<file path="src/rtl/chacha_pkg.sv">
// ChaCha shared definitions: word type, quarter-round index tables, rotate amounts, FSM encoding.
// Latency: none; types, constants and combinational helpers only.
// Backpressure: not applicable.
package chacha_pkg;

    typedef logic [31:0] word_t;
    typedef logic [3:0]  widx_t;

    // Word indices (a, b, c, d) of the four column quarter-rounds, in issue order
    localparam widx_t COL_IDX [4][4] = '{
        '{4'd0, 4'd4, 4'd8,  4'd12},
        '{4'd1, 4'd5, 4'd9,  4'd13},
        '{4'd2, 4'd6, 4'd10, 4'd14},
        '{4'd3, 4'd7, 4'd11, 4'd15}
    };

    // Word indices (a, b, c, d) of the four diagonal quarter-rounds, in issue order
    localparam widx_t DIAG_IDX [4][4] = '{
        '{4'd0, 4'd5, 4'd10, 4'd15},
        '{4'd1, 4'd6, 4'd11, 4'd12},
        '{4'd2, 4'd7, 4'd8,  4'd13},
        '{4'd3, 4'd4, 4'd9,  4'd14}
    };

    localparam int ROT_1 = 16;
    localparam int ROT_2 = 12;
    localparam int ROT_3 = 8;
    localparam int ROT_4 = 7;

    typedef enum logic [1:0] {
        ST_IDLE = 2'd0,
        ST_RUN  = 2'd1,
        ST_FF   = 2'd2
    } state_t;

    function automatic word_t rotl(input word_t x, input int n);
        return (x << n) | (x >> (32 - n));
    endfunction

    // State word feeding operand 'pos' of quarter-round 'qr' in a column or diagonal half-round
    function automatic widx_t qr_word(input logic diag, input logic [1:0] qr, input logic [1:0] pos);
        return diag ? DIAG_IDX[qr][pos] : COL_IDX[qr][pos];
    endfunction

endpackage

</file>
<file path="src/rtl/chacha_qr.sv">
// ChaCha quarter-round on four 32-bit words.
// Latency: purely combinational, zero cycles.
// Backpressure: none; outputs follow inputs.
module chacha_qr
    import chacha_pkg::*;
(
    input  logic [31:0] a_i,
    input  logic [31:0] b_i,
    input  logic [31:0] c_i,
    input  logic [31:0] d_i,
    output logic [31:0] a_o,
    output logic [31:0] b_o,
    output logic [31:0] c_o,
    output logic [31:0] d_o
);

    word_t a1, b1, c1, d1;
    word_t a2, b2, c2, d2;

    assign a1 = a_i + b_i;
    assign d1 = rotl(d_i ^ a1, ROT_1);
    assign c1 = c_i + d1;
    assign b1 = rotl(b_i ^ c1, ROT_2);
    assign a2 = a1 + b1;
    assign d2 = rotl(d1 ^ a2, ROT_3);
    assign c2 = c1 + d2;
    assign b2 = rotl(b1 ^ c2, ROT_4);

    assign a_o = a2;
    assign b_o = b2;
    assign c_o = c2;
    assign d_o = d2;

endmodule

</file>
<file path="src/rtl/chacha_block_core.sv">
// ChaCha block engine: byte-addressed 16-word state, LANES quarter-rounds per cycle, optional feed-forward.
// Latency: 4*ROUNDS/LANES run cycles plus one feed-forward cycle; done pulses after the last update.
// Backpressure: none; wr_en and start are ignored while busy, start loses to a same-cycle write.
module chacha_block_core
    import chacha_pkg::*;
#(
    parameter int ROUNDS      = 20,
    parameter int LANES       = 1,
    parameter int FEEDFORWARD = 1
) (
    input  logic       clk,
    input  logic       rst_n,
    input  logic [5:0] addr,
    input  logic [7:0] wr_data,
    input  logic       wr_en,
    input  logic       start,
    output logic [7:0] rd_data,
    output logic       busy,
    output logic       done
);

    localparam int K   = 4 * ROUNDS / LANES;
    localparam int SW  = $clog2(K);
    localparam int LSH = $clog2(LANES);

    state_t        state_q, state_d;
    logic [SW-1:0] step_q, step_d;
    logic          done_q, done_d;
    word_t         st_q [16];
    word_t         st_d [16];
    word_t         sv_q [16];

    logic       start_acc;
    logic       last_step;
    logic       diag;
    logic [1:0] qbase;

    assign start_acc = (state_q == ST_IDLE) && start && !wr_en;
    assign last_step = (step_q == SW'(K - 1));

    // Steps per half-round is 4/LANES, so the half-round parity sits at step bit 2-LSH
    assign diag = step_q[2 - LSH];

    if (LANES == 4) begin : g_qb4
        assign qbase = 2'd0;
    end else if (LANES == 2) begin : g_qb2
        assign qbase = {step_q[0], 1'b0};
    end else begin : g_qb1
        assign qbase = step_q[1:0];
    end

    widx_t ln_idx [LANES][4];
    word_t ln_in  [LANES][4];
    word_t ln_out [LANES][4];

    // Lanes within one step hit disjoint words of the same half-round, so they update in place together
    for (genvar l = 0; l < LANES; l++) begin : g_lane
        logic [1:0] qsel;
        assign qsel = qbase + 2'(l);

        for (genvar p = 0; p < 4; p++) begin : g_pos
            assign ln_idx[l][p] = qr_word(diag, qsel, 2'(p));
            assign ln_in[l][p]  = st_q[ln_idx[l][p]];
        end

        chacha_qr u_qr (
            .a_i (ln_in[l][0]),
            .b_i (ln_in[l][1]),
            .c_i (ln_in[l][2]),
            .d_i (ln_in[l][3]),
            .a_o (ln_out[l][0]),
            .b_o (ln_out[l][1]),
            .c_o (ln_out[l][2]),
            .d_o (ln_out[l][3])
        );
    end

    // Next-state: sequencing IDLE -> RUN -> (FF) -> IDLE with step counter and done pulse
    always_comb begin
        state_d = state_q;
        step_d  = step_q;
        done_d  = 1'b0;
        case (state_q)
            ST_IDLE: begin
                if (start_acc) begin
                    state_d = ST_RUN;
                    step_d  = '0;
                end
            end
            ST_RUN: begin
                if (last_step) begin
                    step_d  = '0;
                    done_d  = (FEEDFORWARD == 0);
                    state_d = (FEEDFORWARD != 0) ? ST_FF : ST_IDLE;
                end else begin
                    step_d = step_q + SW'(1);
                end
            end
            ST_FF: begin
                state_d = ST_IDLE;
                done_d  = 1'b1;
            end
            default: state_d = ST_IDLE;
        endcase
    end

    // Working state next value: host byte write, quarter-round lanes, or feed-forward add
    always_comb begin
        st_d = st_q;
        case (state_q)
            ST_IDLE: begin
                if (wr_en) begin
                    st_d[addr[5:2]][{addr[1:0], 3'b000} +: 8] = wr_data;
                end
            end
            ST_RUN: begin
                for (int l = 0; l < LANES; l++) begin
                    for (int p = 0; p < 4; p++) begin
                        st_d[ln_idx[l][p]] = ln_out[l][p];
                    end
                end
            end
            ST_FF: begin
                for (int i = 0; i < 16; i++) begin
                    st_d[i] = st_q[i] + sv_q[i];
                end
            end
            default: ;
        endcase
    end

    // Control registers
    always_ff @(posedge clk or negedge rst_n) begin
        if (!rst_n) begin
            state_q <= ST_IDLE;
            step_q  <= '0;
            done_q  <= 1'b0;
        end else begin
            state_q <= state_d;
            step_q  <= step_d;
            done_q  <= done_d;
        end
    end

    // Working state registers
    always_ff @(posedge clk or negedge rst_n) begin
        if (!rst_n) begin
            for (int i = 0; i < 16; i++) st_q[i] <= '0;
        end else begin
            st_q <= st_d;
        end
    end

    // Snapshot of the input block taken at start, added back in the FF cycle
    always_ff @(posedge clk or negedge rst_n) begin
        if (!rst_n) begin
            for (int i = 0; i < 16; i++) sv_q[i] <= '0;
        end else if (start_acc && (FEEDFORWARD != 0)) begin
            for (int i = 0; i < 16; i++) sv_q[i] <= st_q[i];
        end
    end

    assign busy    = (state_q != ST_IDLE);
    assign done    = done_q;
    assign rd_data = st_q[addr[5:2]][{addr[1:0], 3'b000} +: 8];

endmodule

</file>
<file path="config.mk">
export PLATFORM = asap7
export DESIGN_NAME = chacha_block_core
export DESIGN_NICKNAME = d
export VERILOG_FILES = /design/src/rtl/chacha_pkg.sv /design/src/rtl/chacha_qr.sv /design/src/rtl/chacha_block_core.sv
export SDC_FILE = /design/constraint.sdc
export NUM_CORES = 2
export LEC_CHECK = 0
export BUFFER_PORTS_ARGS = -buffer_cell BUFx4_ASAP7_75t_R
export CAP_MARGIN = 20
export CORE_AREA = 1 1 72.7 72.9
export CORNER = WC
export DETAILED_ROUTE_END_ITERATION = 10
export DIE_AREA = 0 0 73.7 73.9
export PLACE_DENSITY_LB_ADDON = 0.3
export SLEW_MARGIN = 10
export SYNTH_ARGS = -nofsm -noshare
export SYNTH_HDL_FRONTEND = slang
export SYNTH_SLANG_ARGS = --single-unit
</file>
<file path="constraint.sdc">
# times in ps, capacitances in fF
create_clock -name clk -period 2650 [get_ports clk]
set_clock_uncertainty 10 [all_clocks]
set_input_delay 132.5 -clock clk [delete_from_list [all_inputs] [get_ports clk]]
set_output_delay 132.5 -clock clk [all_outputs]
set_load 5 [all_outputs]
</file>
<file path="asap7_excerpts/config.mk">
# Excerpt of asap7/config.mk
# The design's config.mk overrides what is set with ?=.
export DONT_USE_CELLS          = *x1p*_ASAP7* *xp*_ASAP7*
export DONT_USE_CELLS          += SDF* ICG*
export MIN_ROUTING_LAYER       ?= M2
export MIN_CLK_ROUTING_LAYER   ?= M4
export MAX_ROUTING_LAYER       ?= M7
</file>
<file path="asap7_excerpts/tech.lef">
# Excerpt of asap7/lef/asap7_tech_1x_201209.lef
LAYER M1
  TYPE ROUTING ;
  DIRECTION VERTICAL ;
  PITCH 0.036 ;
  WIDTH 0.018 ;
END M1
LAYER M2
  TYPE ROUTING ;
  DIRECTION HORIZONTAL ;
  WIDTH 0.018 ;
  PITCH 0.045 0.036 ;
END M2
LAYER M3
  TYPE ROUTING ;
  DIRECTION VERTICAL ;
  PITCH 0.036 ;
  WIDTH 0.018 ;
END M3
LAYER M4
  TYPE ROUTING ;
  DIRECTION HORIZONTAL ;
  PITCH 0.048 ;
  WIDTH 0.024 ;
END M4
LAYER M5
  TYPE ROUTING ;
  DIRECTION VERTICAL ;
  PITCH 0.048 ;
  WIDTH 0.024 ;
END M5
LAYER M6
  TYPE ROUTING ;
  DIRECTION HORIZONTAL ;
  PITCH 0.064 ;
  WIDTH 0.032 ;
END M6
LAYER M7
  TYPE ROUTING ;
  DIRECTION VERTICAL ;
  PITCH 0.064 ;
  WIDTH 0.032 ;
  TYPE ROUTING ;
  DIRECTION VERTICAL ;
END M7
# Excerpt of asap7/lef/asap7sc7p5t_28_R_1x_220121a.lef
SITE asap7sc7p5t
  CLASS CORE ;
  SIZE 0.054 BY 0.270 ;
END asap7sc7p5t
</file>
<file path="asap7_excerpts/setRC.tcl">
# Excerpt of asap7/setRC.tcl
# kohm/um and fF/um, for estimates until the routed wires are extracted.
set_layer_rc -layer M2 -resistance 4.62311E-02 -capacitance 1.84542E-01
set_layer_rc -layer M3 -resistance 3.63251E-02 -capacitance 1.53955E-01
set_layer_rc -layer M4 -resistance 2.03083E-02 -capacitance 1.89434E-01
set_layer_rc -layer M5 -resistance 1.93005E-02 -capacitance 1.71593E-01
set_layer_rc -layer M6 -resistance 1.18619E-02 -capacitance 1.76146E-01
set_layer_rc -layer M7 -resistance 1.25311E-02 -capacitance 1.47030E-01
set_wire_rc -signal -resistance 3.23151E-02 -capacitance 1.73323E-01
set_wire_rc -clock -resistance 5.13971E-02 -capacitance 1.44549E-01
</file>
<file path="asap7_excerpts/cells.lib">
/* Parts of the Liberty data used for synthesis and timing (excerpt, values as in the source). It
   holds, for a selection of cell families, the type with the most instances after synthesis. Some
   cells of the worst setup path after layout are included. Some of that path's arcs have their
   delay table, with only the index points near the path's slews and loads. Of an arc's conditions,
   only those that set its delay on the path are kept. Units and nominal conditions, the same in
   each file, are given once. Other cells, attributes and tables are omitted. */
/* asap7/lib/NLDM/asap7sc7p5t_OA_RVT_SS_nldm_211120.lib.gz */
library (asap7sc7p5t_OA_RVT_SS_nldm_211120) {
  delay_model : table_lookup;
  capacitive_load_unit (1,ff);
  leakage_power_unit : "1pW";
  time_unit : "1ps";
  voltage_unit : "1V";
  input_threshold_pct_fall : 50;
  input_threshold_pct_rise : 50;
  nom_temperature : 100;
  nom_voltage : 0.63;
  output_threshold_pct_fall : 50;
  output_threshold_pct_rise : 50;
  slew_lower_threshold_pct_fall : 10;
  slew_lower_threshold_pct_rise : 10;
  slew_upper_threshold_pct_fall : 90;
  slew_upper_threshold_pct_rise : 90;
  operating_conditions (PVT_0P63V_100C) {
    process : 1;
    temperature : 100;
    voltage : 0.63;
  }
  lu_table_template (delay_template_7x7_x1) {
    variable_1 : input_net_transition;
    variable_2 : total_output_net_capacitance;
  }
  cell (OA221x2_ASAP7_75t_R) {
    area : 0.23328;
    pin (Y) {
      direction : output;
      function : "(A1 * B1 * C) + (A1 * B2 * C) + (A2 * B1 * C) + (A2 * B2 * C)";
      timing () {
        related_pin : "A2";
        timing_sense : positive_unate;
        timing_type : combinational;
        when : "(!A1 * B1 * B2 * C)";
        cell_fall (delay_template_7x7_x1) {
          index_1 ("20, 40");
          index_2 ("1.44, 2.88, 5.76");
          values ( \
            "58.2502, 64.2673, 73.8087", \
            "64.0444, 70.0457, 79.602" \
          );
        }
      }
    }
    pin (A1) {
      direction : input;
      capacitance : 0.803396;
    }
    pin (A2) {
      direction : input;
      capacitance : 0.862698;
    }
    pin (B1) {
      direction : input;
      capacitance : 0.78509;
    }
    pin (B2) {
      direction : input;
      capacitance : 0.84716;
    }
    pin (C) {
      direction : input;
      capacitance : 0.839372;
    }
  }
}
/* asap7/lib/NLDM/asap7sc7p5t_SEQ_RVT_SS_nldm_220123.lib */
library (asap7sc7p5t_SEQ_RVT_SS_nldm_220123) {
  cell (DFFASRHQNx1_ASAP7_75t_R) {
    area : 0.37908;
    leakage_power () {
      value : 4004.39;
    }
    pin (QN) {
      direction : output;
      function : "IQN";
    }
    pin (CLK) {
      direction : input;
      capacitance : 0.433982;
    }
    pin (D) {
      direction : input;
      capacitance : 0.527811;
    }
    pin (RESETN) {
      direction : input;
      capacitance : 0.704025;
    }
    pin (SETN) {
      direction : input;
      capacitance : 1.02641;
    }
    ff (IQN,IQNN) {
      clear : "!SETN";
      clocked_on : "CLK";
      next_state : "!D";
      preset : "!RESETN";
    }
  }
}
/* asap7/lib/NLDM/asap7sc7p5t_SIMPLE_RVT_SS_nldm_211120.lib.gz */
library (asap7sc7p5t_SIMPLE_RVT_SS_nldm_211120) {
  lu_table_template (delay_template_7x7_x1) {
    variable_1 : input_net_transition;
    variable_2 : total_output_net_capacitance;
  }
  cell (AND2x2_ASAP7_75t_R) {
    area : 0.08748;
    pin (Y) {
      direction : output;
      function : "(A * B)";
      timing () {
        related_pin : "B";
        timing_sense : positive_unate;
        timing_type : combinational;
        cell_fall (delay_template_7x7_x1) {
          index_1 ("10, 20, 40");
          index_2 ("1.44, 2.88, 5.76");
          values ( \
            "30.1334, 34.8366, 42.7967", \
            "33.7086, 38.4094, 46.3877", \
            "40.9098, 45.5245, 53.4123" \
          );
        }
      }
    }
    pin (A) {
      direction : input;
      capacitance : 0.447496;
    }
    pin (B) {
      direction : input;
      capacitance : 0.490388;
    }
  }
  cell (NAND2x1_ASAP7_75t_R) {
    area : 0.08748;
    leakage_power () {
      value : 1019.9;
    }
    pin (Y) {
      direction : output;
      function : "(!A) + (!B)";
    }
    pin (A) {
      direction : input;
      capacitance : 0.924899;
    }
    pin (B) {
      direction : input;
      capacitance : 0.924444;
    }
  }
  cell (NAND3x1_ASAP7_75t_R) {
    area : 0.16038;
    pin (Y) {
      direction : output;
      function : "(!A) + (!B) + (!C)";
      timing () {
        related_pin : "B";
        timing_sense : negative_unate;
        timing_type : combinational;
        cell_rise (delay_template_7x7_x1) {
          index_1 ("10, 20, 40");
          index_2 ("1.44, 2.88, 5.76");
          values ( \
            "24.2594, 33.7513, 52.361", \
            "27.6863, 37.286, 55.9581", \
            "35.0387, 44.4757, 63.1964" \
          );
        }
      }
    }
    pin (A) {
      direction : input;
      capacitance : 1.2053;
    }
    pin (B) {
      direction : input;
      capacitance : 1.17111;
    }
    pin (C) {
      direction : input;
      capacitance : 1.11928;
    }
  }
  cell (XNOR2x1_ASAP7_75t_R) {
    area : 0.17496;
    pin (Y) {
      direction : output;
      function : "(A * B) + (!A * !B)";
      timing () {
        related_pin : "B";
        timing_sense : negative_unate;
        timing_type : combinational;
        when : "!A";
        cell_rise (delay_template_7x7_x1) {
          index_1 ("40, 80");
          index_2 ("2.88, 5.76, 11.52");
          values ( \
            "37.6479, 56.0862, 92.6473", \
            "46.4189, 66.2079, 102.768" \
          );
        }
      }
    }
    pin (A) {
      direction : input;
      capacitance : 1.3931;
    }
    pin (B) {
      direction : input;
      capacitance : 1.40192;
    }
  }
  cell (XNOR2x2_ASAP7_75t_R) {
    area : 0.16038;
    leakage_power () {
      value : 3279.96;
    }
    pin (Y) {
      direction : output;
      function : "(A * B) + (!A * !B)";
    }
    pin (A) {
      direction : input;
      capacitance : 0.902191;
    }
    pin (B) {
      direction : input;
      capacitance : 0.858791;
    }
  }
}
</file>
### Yosys cells after proc, flatten, opt, wreduce, memory -nomap -nowiden

Cells that the tools add are included.

* shifts and indexed selects: 3
* order comparisons: 11
* muxes and demuxes: 49
* reductions and logical operators: 15
* $add $sub $neg: 22
* bitwise operators: 14
* eq/ne operators: 6

Operators with widths (count)
* $bwmux W512: 5
* $pmux W512 S3: 1
* $add A32 B32 Y32: 20
* $bmux W32 S4: 5
* $demux W32 S4: 5
* $mux W512: 1
* $mux W32: 15
* $xor A32 B32 Y32: 4
* $bmux W16 S2: 2
* $mux W16: 4
* $or A32 B12 Y32: 1
* $or A32 B16 Y32: 1
* $or A32 B7 Y32: 1
* $or A32 B8 Y32: 1
* $shift A8 B7 Y32 const A: 1
* $shiftx A32 B6 Y8: 1
* $shiftx A8 B7 Y32: 1
* $ge A5 B5 Y1 const B: 5
* $lt A5 B1 Y1 const B: 5
* $not A4 Y5: 5
* $mux W4: 4
* $mux W7: 2
* $pmux W7 S2: 1
* $add A7 B1 Y7 const B: 1
* 16 further kinds: 28

* output and inout port bits: 10
* register bits after elaboration: 1034
* word-level logic and storage cells: 155
* input bits: 18

### Logic depth before layout (Yosys ltp)

* depth in word-level cells: 25
* gate-level depth with buffers: 48
* mapped depth without buffers: 40

### Hierarchy

A second synthesis with hierarchy kept.

* cell total of the unflattened synthesis: 14039
* area total of the unflattened synthesis: 1756.613 µm²

Modules (own cells, without submodules)
* chacha_block_core: sequential area each 391.969 µm², times used 1, cells each 11807, area each 1504.029 µm²
* chacha_qr: sequential area each 0.000 µm², times used 1, cells each 2232, area each 252.584 µm²

### Worst setup path after synthesis

OpenSTA, ideal clock, no wires.

* path kind: register to register
* start point: reg step_q[2]
* end point: reg st_q[291] in the netlist's numbering
* period minus slack after synthesis: 2151.2 ps
* data required time: 2604.4 ps
* slack: 498.8 ps
* arrival: 2105.6 ps
* setup time: 35.6 ps
* path buffers: 5
* stages on the path, launching flop included: 43
* path through: DFFASRHQNx1 -> BUFx6f -> XOR2x2 -> BUFx6f -> BUFx6f -> AND2x2 -> OR3x1 -> AO21x1 -> AO222x2 -> OR5x1 -> BUFx6f -> NAND2x1 -> AOI221x1 -> OR3x1 -> NAND2x1 -> FAx1 -> INVx1 -> AND5x1 -> [7 not listed] -> XNOR2x2 -> MAJx2 -> OAI21x1 -> AO33x2 -> AND2x2 -> OR4x1 -> OR3x1 -> INVx1 -> FAx1 -> AO21x1 -> OA221x2 -> OR5x1 -> NAND3x1 -> AO31x2 -> AO221x1 -> XNOR2x2 -> XNOR2x1 -> OA222x2

* longest elaborated chain between the ends: 21
* elaborated cells on any way between the ends: 57
* those cells by class: 4 x add/sub; 8 x order compare; 29 x mux; 12 x bitwise; 4 x reduce/logical

Ends and longest elaborated chain
* start, declared: RTL line chacha_block_core.sv:27 `logic [SW-1:0] step_q, step_d;`
* start signal, assigned: RTL line chacha_block_core.sv:140 `step_q <= step_d;`
* $mux W4: RTL line chacha_pkg.sv:42 `return diag ? DIAG_IDX[qr][pos] : COL_IDX[qr][pos];`
* $not A4 Y5 (implied by the code): RTL line chacha_block_core.sv:63, chacha_block_core.sv:119
* $bmux W32 S4: RTL line chacha_block_core.sv:63 `assign ln_in[l][p] = st_q[ln_idx[l][p]];`
* $mux W32 (implied by the code) (2 in a row): RTL line chacha_block_core.sv:63
* $add A32 B32 Y32: RTL line chacha_qr.sv:20 `assign a1 = a_i + b_i;`
* $xor A32 B32 Y32: RTL line chacha_qr.sv:21 `assign d1 = rotl(d_i ^ a1, ROT_1);`
* $or A32 B16 Y32: RTL line chacha_pkg.sv:37 `return (x << n) | (x >> (32 - n));`
* $add A32 B32 Y32: RTL line chacha_qr.sv:22 `assign c1 = c_i + d1;`
* [3 not listed]
* $xor A32 B32 Y32: RTL line chacha_qr.sv:25 `assign d2 = rotl(d1 ^ a2, ROT_3);`
* $or A32 B8 Y32: RTL line chacha_pkg.sv:37
* $add A32 B32 Y32: RTL line chacha_qr.sv:26 `assign c2 = c1 + d2;`
* $xor A32 B32 Y32: RTL line chacha_qr.sv:27 `assign b2 = rotl(b1 ^ c2, ROT_4);`
* $or A32 B7 Y32: RTL line chacha_pkg.sv:37
* $bwmux W512 (2 in a row): RTL line chacha_block_core.sv:119 `st_d[ln_idx[l][p]] = ln_out[l][p];`
* $bwmux W512 (*): RTL line chacha_block_core.sv:119
* $pmux W512 S3 (*): RTL line chacha_block_core.sv:110 `case (state_q)`
* end signal, assigned: RTL line chacha_block_core.sv:150 `st_q <= st_d;`
* end, declared: RTL line chacha_block_core.sv:29 `word_t st_q [16];`

Mark *: on every way between the ends. The rest lies on a longest branch, timed or not. The select of a mux whose other input is x is not followed.
A chain may end at the register's enable or synchronous reset.

### Worst setup path after layout

* start point: reg step_q[0]
* end point: reg st_q[355] in the netlist's numbering

* longest elaborated chain between the ends: 25
* elaborated cells on any way between the ends: 64
* those cells by class: 4 x add/sub; 8 x order compare; 35 x mux; 13 x bitwise; 4 x reduce/logical

Ends and longest elaborated chain (RTL line)
* $not A2 Y3 (implied by the code) (*): chacha_pkg.sv:42
* $bmux W16 S2: chacha_pkg.sv:42
* $mux W16 (implied by the code) (2 in a row): chacha_pkg.sv:42
* $mux W4: chacha_pkg.sv:42
* $not A4 Y5 (implied by the code): chacha_block_core.sv:63, chacha_block_core.sv:119
* $bmux W32 S4: chacha_block_core.sv:63
* $mux W32 (implied by the code) (2 in a row): chacha_block_core.sv:63
* $add A32 B32 Y32: chacha_qr.sv:20
* [6 not listed]
* $xor A32 B32 Y32: chacha_qr.sv:25
* $or A32 B8 Y32: chacha_pkg.sv:37
* $add A32 B32 Y32: chacha_qr.sv:26
* $xor A32 B32 Y32: chacha_qr.sv:27
* $or A32 B7 Y32: chacha_pkg.sv:37
* $bwmux W512 (2 in a row): chacha_block_core.sv:119
* $bwmux W512 (*): chacha_block_core.sv:119
* $pmux W512 S3 (*): chacha_block_core.sv:110

Marked as above.

### The excerpt's cells in the synthesized netlist

Cells by type
* DFFASRHQNx1: count 1034, total area 391.969 µm²
* NAND2x1: count 959, total area 83.893 µm²
* XNOR2x2: count 881, total area 141.295 µm²
* AND2x2: count 632, total area 55.287 µm²
* NAND3x1: count 46, total area 7.377 µm²
* OA221x2: count 13, total area 3.033 µm²
* XNOR2x1: count 7, total area 1.225 µm²
* types not in the excerpt (45): count 7982, total area 852.274 µm²
* total: count 11554, total area 1536.353 µm²

### Cell delays on the worst setup path of the routed design

With extracted wires. A load is pins plus wire; the timer also models wire resistance, so a delay can differ from the table's value at that load.

* path kind: register to register
* launch clock arrival: 172.4 ps

Arc by arc
* DFFASRHQNx1: timing arc CLK -> QN, edge in and out rise -> fall, input wire delay 0.0 ps, input slew 21.8 ps, load capacitance 7.92 fF, arc delay 142.3 ps, arrival at the output 314.6 ps
* OR3x1: timing arc A -> Y, edge in and out fall -> fall, input wire delay 0.6 ps, input slew 111.5 ps, load capacitance 10.07 fF, arc delay 114.8 ps, arrival at the output 430.0 ps
* NAND2x2: timing arc B -> Y, edge in and out fall -> rise, input wire delay 1.3 ps, input slew 118.3 ps, load capacitance 15.64 fF, arc delay 97.5 ps, arrival at the output 528.8 ps
* BUFx6f: timing arc A -> Y, edge in and out rise -> rise, input wire delay 4.3 ps, input slew 141.0 ps, load capacitance 21.79 fF, arc delay 72.5 ps, arrival at the output 605.6 ps
* OR3x1: timing arc A -> Y, edge in and out rise -> rise, input wire delay 3.1 ps, input slew 64.8 ps, load capacitance 3.98 fF, arc delay 55.6 ps, arrival at the output 664.2 ps
* NAND2x1: timing arc B -> Y, edge in and out rise -> fall, input wire delay 0.6 ps, input slew 63.9 ps, load capacitance 3.37 fF, arc delay 38.8 ps, arrival at the output 703.6 ps
* MAJx2: timing arc A -> Y, edge in and out fall -> fall, input wire delay 0.3 ps, input slew 47.8 ps, load capacitance 1.45 fF, arc delay 51.6 ps, arrival at the output 755.5 ps
* AO21x1: timing arc B -> Y, edge in and out fall -> fall, input wire delay 0.1 ps, input slew 19.3 ps, load capacitance 7.08 fF, arc delay 67.6 ps, arrival at the output 823.1 ps
* AO32x1: timing arc B1 -> Y, edge in and out fall -> fall, input wire delay 1.2 ps, input slew 81.5 ps, load capacitance 7.28 fF, arc delay 99.5 ps, arrival at the output 923.8 ps
* AND2x2: timing arc A -> Y, edge in and out fall -> fall, input wire delay 2.7 ps, input slew 87.7 ps, load capacitance 1.21 fF, arc delay 55.2 ps, arrival at the output 981.7 ps
* OR4x1: timing arc B -> Y, edge in and out fall -> fall, input wire delay 0.1 ps, input slew 16.9 ps, load capacitance 0.57 fF, arc delay 54.4 ps, arrival at the output 1036.2 ps
* AND2x2: timing arc B -> Y, edge in and out fall -> fall, input wire delay 0.0 ps, input slew 20.4 ps, load capacitance 4.22 fF, arc delay 41.8 ps, arrival at the output 1078.0 ps
* [16 not listed]
* OR3x1: timing arc B -> Y, edge in and out fall -> fall, input wire delay 0.1 ps, input slew 21.7 ps, load capacitance 9.05 fF, arc delay 89.9 ps, arrival at the output 2037.7 ps
* INVx1: timing arc A -> Y, edge in and out fall -> rise, input wire delay 4.6 ps, input slew 108.3 ps, load capacitance 3.20 fF, arc delay 58.6 ps, arrival at the output 2100.9 ps
* FAx1: timing arc B -> CON, edge in and out rise -> fall, input wire delay 0.2 ps, input slew 72.9 ps, load capacitance 2.98 fF, arc delay 65.7 ps, arrival at the output 2166.8 ps
* AO21x1: timing arc A1 -> Y, edge in and out fall -> fall, input wire delay 0.3 ps, input slew 80.4 ps, load capacitance 1.75 fF, arc delay 55.4 ps, arrival at the output 2222.6 ps
* OA221x2: timing arc A2 -> Y, edge in and out fall -> fall, input wire delay 0.1 ps, input slew 27.2 ps, load capacitance 1.51 fF, arc delay 60.6 ps, arrival at the output 2283.3 ps
* OR5x1: timing arc C -> Y, edge in and out fall -> fall, input wire delay 0.1 ps, input slew 21.6 ps, load capacitance 1.30 fF, arc delay 76.0 ps, arrival at the output 2359.4 ps
* NAND3x1: timing arc B -> Y, edge in and out fall -> rise, input wire delay 0.1 ps, input slew 32.4 ps, load capacitance 3.89 fF, arc delay 48.1 ps, arrival at the output 2407.6 ps
* AO31x2: timing arc A1 -> Y, edge in and out rise -> rise, input wire delay 0.5 ps, input slew 75.9 ps, load capacitance 1.97 fF, arc delay 50.2 ps, arrival at the output 2458.3 ps
* AO221x1: timing arc B2 -> Y, edge in and out rise -> rise, input wire delay 0.3 ps, input slew 24.6 ps, load capacitance 1.05 fF, arc delay 40.8 ps, arrival at the output 2499.4 ps
* XNOR2x2: timing arc B -> Y, edge in and out rise -> fall, input wire delay 0.1 ps, input slew 25.6 ps, load capacitance 10.17 fF, arc delay 81.9 ps, arrival at the output 2581.4 ps
* XNOR2x1: timing arc B -> Y, edge in and out fall -> rise, input wire delay 0.6 ps, input slew 67.2 ps, load capacitance 6.28 fF, arc delay 65.1 ps, arrival at the output 2647.1 ps
* AO221x2: timing arc A1 -> Y, edge in and out rise -> rise, input wire delay 3.0 ps, input slew 107.5 ps, load capacitance 0.58 fF, arc delay 72.4 ps, arrival at the output 2722.5 ps

* arrival: 2722.6 ps
* data required time: 2770.5 ps
* slack: 47.9 ps

==> run metrics <==
result of the run=complete, no violations; final period demand of the worst path=2602 ps; most frequently used flop master after synthesis=DFFASRHQNx1_ASAP7_75t_R; # port buffers=27; number of failing hold endpoints at the final stage=0; cell family with most CP delay=simple AND/OR/NAND/NOR gates; post-synthesis simple-gate area fraction=0.179; slowest CP cell=DFFASRHQNx1_ASAP7_75t_R; clock tree from TritonCTS=built; combined area of the multi-input logic cells=approximately 0.0011 sq mm; grt total ovfl=0; worst-case clock buffer depth=4; average wire per standard cell=roughly 5.0 microns; finished layout cell area=roughly 0.0016 sq mm; flip-flop and latch count after synthesis=around 1000; DRC violation count after routing=0; Max Cap Violations=0; top post-synthesis cells by area=DFFASRHQNx1_ASAP7_75t_R 26%, XNOR2x2_ASAP7_75t_R 9.2%, MAJx2_ASAP7_75t_R 7.1%; tightest slew margin relative to the limit=0.0575; number of DRC violations after detailed-routing iteration 0=3913; reg-to-reg slack, setup=about 48 ps; antenna diode count=0; CTS clk-pin slew, worst paths=roughly 22 ps; I/O pin count=28; Crit. End Element=flip-flop; count of distinct cell types in the synthesized netlist=52; endpoint required time on the critical path=about 2800 ps; post-synth top area cell=DFFASRHQNx1_ASAP7_75t_R; commonest cells after routing, fill and taps aside=1034 x DFFASRHQNx1_ASAP7_75t_R, 1034 x TIEHIx1_ASAP7_75t_R, 959 x NAND2x1_ASAP7_75t_R; Yosys warnings=1; Crit path largest cell delay=about 140 ps; share of flip-flops with an asynchronous set or reset after synthesis=1.00; classification of the worst-slack hold path=in -> async; timing startpoint of the critical path=step_q[0]; fin nets=12075; number of setup violations in the final report=0; number of max-slew violations in the final report=0; Antenna Nets Post-Route=0; total detailed-routing wirelength=63800 microns; number of cell rows=between 200 and 300; CTS sink cnt=around 1000; clock root buffer master=BUFx16f_ASAP7_75t_R; HPWL after DPL=just under 50000 microns; endpoint of the lowest-slack register-to-register path=st_q[355]; share of post-route cells with drive strength above 1=0.412; Area after DPL=0.00156 sq mm; area of all sequential standard cells=between 300 and 400 sq um; sequential area share after synthesis=0.255; worst reg2reg startpoint=step_q[0]; tightest hold margin=approximately 27 ps; adder-cell share of the synthesized area=0.0745; initial core utilization=0.299; crit start category=flip-flop; mean number of vias per cell=just over 10; maximum clock frequency=a little under 400 MHz; Post-Syn Area=0.00154 sq mm; Syn-to-layout area delta=4.42%; crit path buf inv count=4; worst setup path category=reg -> reg; largest family of logic cells by synthesized area=compound AO/OA/AOI/OAI gates; overall die area=around 0.0054 sq mm; CTS HTree Levels=3; xor/xnor share of the synthesized area=0.132; width of the die=roughly 74 microns; height of the die=73.9 microns; transition time at the pin with the least slew margin=about 300 ps; first-pass detailed-route iteration total=6; syn avg cell area=roughly 0.13 sq um; Inserted Clock Buffers=76; synthesized-area fraction occupied by ao, oa, aoi and oai cells=0.298; maximum number of pins on one net before global-route repair=80; Overall Global Routing Usage=0.133; count of fill cells added during filler insertion=between 20000 and 25000; Final Cycle Share=0.982; fraction of synthesized cell area taken by the top area cell type=0.255; Setup Total Neg Slack=0 ps; gate count of the mapped netlist=11554; WP data arrival=2723 ps; number of global-route vias before repair=101218; Crit Path Max Fanout=23; wire length of the first global-routing pass=~83000 microns; detailed-route via count=between 100k and 150k; total core area=0.00515 sq mm; weighted congestion at the end of routability-driven global placement=around 0.73; Worst Reg-to-Reg Cells=39; clock latency at the later pin of the worst-skew pair=177 ps; setup repair after global routing missed its margin=false; number of stages on the worst setup path=39
==> kinds of logic after synthesis <==
logic type	Yosys count
AO/OA/AOI/OAI	3882
AND/OR/NAND/NOR	3023
buffers and inverters	1490
XOR/XNOR	1267
flip-flops	1034
adder cells (fa/ha/maj)	857
other	1
==> layer usage <==
layer | wire length (microns) | vias up | global-route usage
M1 | - | 41371 | -
M2 | 20800 | 75931 | 0.280
M3 | 28400 | 11603 | 0.251
M4 | 10500 | 1382 | 0.0768
M5 | 3710 | 109 | 0.0478
M6 | 221 | 25 | 0.00284
M7 | 173 | - | 0.00292
==> worst max-delay path by stage <==
stage / slack [ps] / end
after detailed placement: 93 / st_q[323]
after global routing: 21 / st_q[323]
final: 48 / st_q[355]
after CTS: 69 / st_q[323]
after floorplan: 499 / st_q[291]
after global placement: 104 / st_q[323]
==> worst register-to-register path: cells and delay by family, from the launching register on <==
kind	cells	stage delay, ps
xor+xnor	3	224
flops	1	142
compound gates	11	654
buf+inv	4	197
simple gates	17	1139
fa+ha+maj	4	194
==> timing repair <==
item | in CTS | in global routing
hold buffers | 2 | 0
setup buffers | 0 | 3
endpoints found under the setup margin | 0 | 3
hold endpoints to repair | 50 | 0
==> per-stage QoR <==
| step | util | cells | setup slack, ps |
|---|---|---|---|
| global placement | 0.303 | 12740 | 104 |
| finish | 0.312 | 12885 | 47.9 |
| floorplan | - | 12587 | 499 |
| global route | 0.312 | 12885 | 20.8 |
| CTS | 0.312 | 12880 | 68.5 |
| detailed placement | 0.304 | 12744 | 92.6 |
==> sequential cells by signal, indices dropped and copies added (netlist names) <==
register	cells
state_q	2
step_q	7
st_q	512
sv_q	512
done	1
==> final cells by class <==
type,count,area share
Sequential cell,1034,0.244
Tie cell,1034,0.0282
Clock inverter,26,0.00172
Multi-Input combinational cell,9029,0.655
Clock buffer,108,0.0237
Inverter,584,0.0160
Timing Repair Buffer,270,0.0162
Tap cell,800,0.0145
==> synth_stat cells, types with 13 or more instances <==
cell type / number
AND2x2_ASAP7_75t_R: 632
AND3x1_ASAP7_75t_R: 324
AND4x1_ASAP7_75t_R: 76
AND5x1_ASAP7_75t_R: 19
AO211x2_ASAP7_75t_R: 30
AO21x1_ASAP7_75t_R: 856
AO221x1_ASAP7_75t_R: 304
AO222x2_ASAP7_75t_R: 23
AO22x1_ASAP7_75t_R: 124
AO31x2_ASAP7_75t_R: 29
AO32x1_ASAP7_75t_R: 60
AOI211x1_ASAP7_75t_R: 33
AOI21x1_ASAP7_75t_R: 328
AOI221x1_ASAP7_75t_R: 46
AOI22x1_ASAP7_75t_R: 189
BUFx2_ASAP7_75t_R: 869
BUFx3_ASAP7_75t_R: 18
BUFx6f_ASAP7_75t_R: 15
DFFASRHQNx1_ASAP7_75t_R: 1034
FAx1_ASAP7_75t_R: 28
INVx1_ASAP7_75t_R: 584
MAJx2_ASAP7_75t_R: 829
NAND2x1_ASAP7_75t_R: 959
NAND3x1_ASAP7_75t_R: 46
NOR2x1_ASAP7_75t_R: 213
NOR3x1_ASAP7_75t_R: 48
OA211x2_ASAP7_75t_R: 561
OA21x2_ASAP7_75t_R: 864
OA221x2_ASAP7_75t_R: 13
OA222x2_ASAP7_75t_R: 44
OA22x2_ASAP7_75t_R: 83
OA31x2_ASAP7_75t_R: 24
OAI21x1_ASAP7_75t_R: 135
OAI22x1_ASAP7_75t_R: 121
OR2x2_ASAP7_75t_R: 151
OR3x1_ASAP7_75t_R: 454
OR4x1_ASAP7_75t_R: 71
OR5x1_ASAP7_75t_R: 26
XNOR2x2_ASAP7_75t_R: 881
XOR2x2_ASAP7_75t_R: 379
Power is not shown: default switching activity piles up to over one toggle a cycle in this logic, so the estimate is an artifact.
